==> config.mk <==
export PLATFORM = ihp-sg13g2
export DESIGN_NAME = pl_branch_predictor
export DESIGN_NICKNAME = d
export VERILOG_FILES = /design/src/rtl/pl_branch_predictor.sv
export SDC_FILE = /design/constraint.sdc
export NUM_CORES = 2
export LEC_CHECK = 0
export BUFFER_PORTS_ARGS = -buffer_cell sg13g2_buf_2
export CORE_MARGIN = 30
export CORE_UTILIZATION = 51
export CTS_CLUSTER_SIZE = 6
export DETAILED_ROUTE_END_ITERATION = 8
export PLACE_DENSITY = 0.78
export SYNTH_ARGS = -nofsm -noshare
export SYNTH_HDL_FRONTEND = slang
export SYNTH_SLANG_ARGS = --single-unit
export TNS_END_PERCENT = 1
==> constraint.sdc <==
create_clock -name clk -period 3.1 [get_ports clk]
set_input_delay 0.31 -clock clk [delete_from_list [all_inputs] [get_ports clk]]
set_output_delay 0.31 -clock clk [all_outputs]
set_load 0.02 [all_outputs]
==> src/rtl/pl_branch_predictor.sv <==
// pl_branch_predictor
//   Dynamic branch predictor for the 5-stage core: a direct-mapped branch
//   target buffer with one 2-bit saturating counter per entry. The fetch PC
//   is looked up combinationally; the execute stage trains the table and
//   gets back the mispredict flag and the PC to redirect fetch to.
//
// Ports
//   clk, rst             clock (rising edge), synchronous active-high reset
//   PCF                  fetch-stage PC
//   predict_taken        fetch prediction (combinational)
//   predict_target       next fetch PC (combinational)
//   update_en            execute-stage instruction is a resolved branch/jump
//   PCE                  execute-stage PC
//   taken_E, target_E    actual outcome and taken target
//   predicted_E          prediction that travelled with the instruction
//   predicted_target_E   predicted next PC that travelled with the instruction
//   mispredict           redirect required (combinational)
//   correct_pc           redirect PC (combinational)
//   branch_count         resolved branches seen (saturating)
//   mispredict_count     mispredicts seen (saturating)
module pl_branch_predictor #(
   parameter int DATA_WIDTH = 32,
   parameter int ENTRIES    = 16,
   parameter int CNT_WIDTH  = 32
) (
   input  logic                  clk,
   input  logic                  rst,
   input  logic [DATA_WIDTH-1:0] PCF,
   output logic                  predict_taken,
   output logic [DATA_WIDTH-1:0] predict_target,
   input  logic                  update_en,
   input  logic [DATA_WIDTH-1:0] PCE,
   input  logic                  taken_E,
   input  logic [DATA_WIDTH-1:0] target_E,
   input  logic                  predicted_E,
   input  logic [DATA_WIDTH-1:0] predicted_target_E,
   output logic                  mispredict,
   output logic [DATA_WIDTH-1:0] correct_pc,
   output logic [CNT_WIDTH-1:0]  branch_count,
   output logic [CNT_WIDTH-1:0]  mispredict_count
);

   localparam int IDX   = $clog2(ENTRIES);
   localparam int TAG_W = DATA_WIDTH - IDX - 2;

   logic                  valid_q  [ENTRIES];
   logic [1:0]            ctr_q    [ENTRIES];
   logic [TAG_W-1:0]      tag_q    [ENTRIES];
   logic [DATA_WIDTH-1:0] target_q [ENTRIES];

   logic [IDX-1:0]   idx_f, idx_e;
   logic [TAG_W-1:0] tag_f, tag_e;
   logic             hit_f, hit_e;

   // Instructions are word aligned, so the low two PC bits carry no index
   // or tag information.
   logic unused_pc_bits;
   assign unused_pc_bits = ^{PCF[1:0], PCE[1:0]};

   function automatic logic [1:0] ctr_inc(input logic [1:0] c);
      return (c == 2'b11) ? c : c + 2'b01;
   endfunction

   function automatic logic [1:0] ctr_dec(input logic [1:0] c);
      return (c == 2'b00) ? c : c - 2'b01;
   endfunction

   function automatic logic [CNT_WIDTH-1:0] stat_inc(input logic [CNT_WIDTH-1:0] c);
      return (&c) ? c : c + CNT_WIDTH'(1);
   endfunction

   assign idx_f = PCF[IDX+1:2];
   assign tag_f = PCF[DATA_WIDTH-1:IDX+2];
   assign idx_e = PCE[IDX+1:2];
   assign tag_e = PCE[DATA_WIDTH-1:IDX+2];

   assign hit_f = valid_q[idx_f] && (tag_q[idx_f] == tag_f);
   assign hit_e = valid_q[idx_e] && (tag_q[idx_e] == tag_e);

   // Fetch lookup reads the registered table, so a same-cycle update to the
   // same entry is only seen from the following cycle.
   assign predict_taken  = hit_f && ctr_q[idx_f][1];
   assign predict_target = predict_taken ? target_q[idx_f] : PCF + DATA_WIDTH'(4);

   // A taken branch that was predicted taken can still mispredict if the
   // carried target is stale (e.g. jalr to a new address).
   assign mispredict = update_en &&
                       ((taken_E != predicted_E) ||
                        (taken_E && (target_E != predicted_target_E)));
   assign correct_pc = taken_E ? target_E : PCE + DATA_WIDTH'(4);

   // Control state: valid bits, direction counters, statistics.
   always_ff @(posedge clk) begin
      if (rst) begin
         for (int i = 0; i < ENTRIES; i++) begin
            valid_q[i] <= 1'b0;
            ctr_q[i]   <= 2'b01;
         end
         branch_count     <= '0;
         mispredict_count <= '0;
      end else if (update_en) begin
         branch_count <= stat_inc(branch_count);
         if (mispredict) begin
            mispredict_count <= stat_inc(mispredict_count);
         end
         if (hit_e) begin
            ctr_q[idx_e] <= taken_E ? ctr_inc(ctr_q[idx_e]) : ctr_dec(ctr_q[idx_e]);
         end else if (taken_E) begin
            // Allocation overwrites whatever alias held this slot.
            valid_q[idx_e] <= 1'b1;
            ctr_q[idx_e]   <= 2'b10;
         end
      end
   end

   // Tag and target storage needs no reset: it is qualified by valid_q.
   // A taken update writes both on hit (tag unchanged) and on allocation.
   always_ff @(posedge clk) begin
      if (!rst && update_en && taken_E) begin
         tag_q[idx_e]    <= tag_e;
         target_q[idx_e] <= target_E;
      end
   end

endmodule

==> flow_metrics.py <==
metrics = {
    "global_route": {
        "grtUsageTotal_pct": 11.6,
        "grt_pass1_wl_um": 326000,
        "grt_max_degree": 17,
        "grt_pass1_vias": 37662,
        "antenna_found_initial": 4,
        "overflow": 0,
    },
    "setup_path": {
        "timing.rr.end": "ctr_q[3][0]$_SDFFCE_PN1P_",
        "crit_arrival_ps": 2680,
        "rrSetupSlack_ps": 800,
        "r2r_start": "tag_q[6][16]$_DFFE_PP_",
        "cp-startpoint": "PCF[2]",
        "slowest_delay_ps": 310,
        "endpoint_kind": "output port",
        "start_kind": "primary input",
        "crit_path_end": "predict_target[10]",
        "worstPathMaxFanout": 8,
        "crit_top_cell": "buf_2",
        "required_ps": 2790,
        "path_cells": "buf_2 > buf_4 > buf_8 > buf_1 > buf_1 > buf_2 > buf_2 > buf_1 > mux4_1 > mux4_1 > nor2_1 > a21oi_1 > buf_2",
        "crit_slowest_cell": "buf_1",
        "cp_top_family": "buffers and inverters",
        "path_buf_inv": 9,
        "critical_path_depth": 13,
        "worstRegToRegCells": 12,
        "critPathKind": "primary input to output port",
    },
    "die": {
        "tap_cells": 0,
        "rows": 116,
        "die_x_um": 500,
        "core-area_sq_um": 193000,
        "ios": 263,
        "dieArea_sq_um": 250000,
        "initial_core_util_pct": 51.3,
        "dieHeight_um": 500,
    },
    "sta": {
        "drv_fanout": 1,
        "fmax_ghz": 0.335,
        "period_share_pct": 96.4,
        "slew_violations": 0,
        "rsz0062_at_grt": "false",
        "skew_ps": 15.1,
        "hold_viol_final": 0,
        "timing.slew.headroom_pct": 73.1,
        "setup_slack_ps": 113,
        "finalCriticalPeriod_ps": 2990,
        "worst_pin_slew_ps": 676,
        "fin_setup_tns_ps": 0,
        "setup_viol": 0,
    },
    "placement": {
        "placed_cells": 5275,
        "pre_cts_slack_ps": 3.82,
        "port_buffers": 262,
        "place_congestion": 0.567,
        "post-dp-hpwl_um": 176000,
    },
    "synthesis": {
        "yosys.area.top_type": "dfrbpq_1",
        "synth_top_area_share_pct": 51.5,
        "synth-main-ff-cell": "dfrbpq_1",
        "synth_seq_cells": 1040,
        "syn_area_per_cell_sq_um": 25.5,
        "ys.warnings.count": 1,
        "synthTopCellsByArea": "dfrbpq_1 (52%), mux2_1 (20%), mux4_1 (15%)",
        "ys_types": 39,
        "synth_seq_area_share_pct": 51.5,
        "syn_inst": 3871,
        "synthesis.area_sq_um": 98900,
    },
    "finish": {
        "fin_nets": 5634,
        "utilization_pct": 62.2,
        "stdcell_count": 5515,
        "area_growth_pct": 21.4,
        "drive_gt1_share_pct": 12.1,
    },
    "worst_hold_path": {
        "hold_class": "primary input to register",
    },
    "pwr": {
        "power-per-cell-area_nw_per_um2": 336,
        "ir_drop_uv": 8970,
        "p_leak_nw": 5500,
    },
    "cts": {
        "root_buffer": "buf_16",
        "clk_path_buf_depth": 4,
        "numCtsBuffers": 223,
        "cts_sinks": 1040,
        "clkTransAtPathRegs_ps": 20,
        "htreeDepth": 5,
        "ctsHoldBuffers": 0,
        "cts_tree": "done",
        "clock_latency_ps": 420,
    },
    "outcome": {
        "violations": "max-fanout violations",
        "outcome": "finished, violations left",
    },
    "route": {
        "vias": 36036,
        "wl_um": 229000,
        "routedWlPerCell_um": 41.6,
        "dr.pass1.iters": 5,
        "drc": 0,
        "ant_nets": 0,
        "drt-initial-drc-count": 2457,
        "viasPerCell": 6.53,
    },
    "flow_run": {
        "drv_cap": 0,
    },
}
==> worst min path at each step <==
| stage | start | end | slack, ps | cells past startpoint |
|---|---|---|---|---|
| after floorplan | target_q[13][0]$_DFFE_PP_ | target_q[13][0]$_DFFE_PP_ | 300 | 1 |
| after global routing | target_E[9] | target_q[0][9]$_DFFE_PP_ | 20 | 2 |
| after CTS | target_E[9] | target_q[0][9]$_DFFE_PP_ | 20 | 2 |
| final | PCE[26] | tag_q[14][20]$_DFFE_PP_ | 120 | 2 |
| after detailed placement | branch_count[5]$_SDFFE_PP0P_ | branch_count[5]$_SDFFE_PP0P_ | 290 | 2 |
| after global placement | branch_count[5]$_SDFFE_PP0P_ | branch_count[5]$_SDFFE_PP0P_ | 290 | 2 |
==> through the flow <==
| stage | hold slack, ps | power (W) | instance area (sq um) |
|---|---|---|---|
| 6_report | 124 | 0.0404 | 120000 |
| 5_1_grt | 24.1 | 0.0412 | 120000 |
| 4_1_cts | 24.2 | 0.0403 | 120000 |
| 3_5_place_dp | 292 | 0.0245 | 109000 |
| 3_3_place_gp | 290 | 0.0244 | 109000 |
| 2_1_floorplan | 299 | 0.0235 | 106000 |
==> report_power, final <==
group / total (W) / switching [W] / internal [W]
Sequential: 0.0210 / 0.000714 / 0.0203
Combinational: 0.00351 / 0.00150 / 0.00201
Clock: 0.0159 / 0.00477 / 0.0111
==> logic make-up (layout without fill, tap and decap cells) <==
| group | count (synthesis) | count (layout) | synth area share (%) |
|---|---|---|---|
| and+or+nand+nor | 500 | 500 | 4.50 |
| muxes | 1457 | 1457 | 34.7 |
| AOI/OAI and AO/OA | 138 | 138 | 1.39 |
| DFF | 1040 | 1040 | 51.5 |
| buffers and inverters | 534 | 1138 | 4.94 |
| other | 1 | 1041 | 0.00734 |
| xor gates and xnor gates | 201 | 201 | 2.95 |
==> registers in the layout, summed over array words and instances, names as in the netlist <==
signal / count
target_q: 512
valid_q: 16
ctr_q: 32
branch_count: 32
tag_q: 416
mispredict_count: 32
==> placed cells by master, fill, tap and decap left out, types with 7 or more instances in the layout <==
| cell | n |
|---|---|
| nor2b_1 | 20 |
| buf_4 | 26 |
| inv_1 | 65 |
| o21ai_1 | 59 |
| a21oi_1 | 39 |
| nor3_1 | 24 |
| buf_1 | 422 |
| buf_16 | 237 |
| or2_1 | 21 |
| and2_1 | 17 |
| xor2_1 | 75 |
| tiehi | 1040 |
| mux2_1 | 1063 |
| dfrbpq_1 | 1040 |
| nand2_1 | 103 |
| buf_8 | 27 |
| nand4_1 | 39 |
| a21oi_2 | 7 |
| nor4_1 | 14 |
| and4_1 | 17 |
| nor2_1 | 143 |
| xnor2_1 | 126 |
| and3_1 | 8 |
| buf_2 | 358 |
| a22oi_1 | 25 |
| nand2b_1 | 12 |
| mux4_1 | 394 |
| nand3_1 | 61 |
==> metal layers <==
metal	wire length, um	vias up	GRT usage (%)
Metal4	8360	24	0.230
Metal5	325	-	0
Metal1	-	17622	-
Metal2	116000	17340	27.7
Metal3	105000	1050	19.1
==> area by class of cell <==
class,instances,area (sq um)
tie cells,1040,7550
fillers,8641,72800
diodes,1,5.44
repair buffers,833,7320
inverters,67,368
clock inverters,1,10.9
flip-flops and latches,1040,50900
multi-input cells,2296,43000
clock buffers,237,10800
==> synth_stat cells (6+ instances only) <==
master and number:
inv_1 65, or2_1 21, nand3_1 61, xor2_1 75, mux2_1 1063, nor4_1 14
nor2b_1 20, buf_1 294, a21oi_1 39, nand2_1 103, buf_8 33, nand2b_1 12
buf_2 95, mux4_1 394, xnor2_1 126, buf_4 42, nor3_1 24, nor4_2 6
and3_1 8, nand4_1 39, a22oi_1 25, dfrbpq_1 1040, and2_1 17, nor2_1 143
and4_1 17, o21ai_1 59, a21oi_2 7
==> repair_timing <==
action                     CTS  global route
gates resized for setup      0             5
setup endpoints to repair    0             5
setup buffers                0             1
Note: power is estimated with default switching activity, not from simulation.
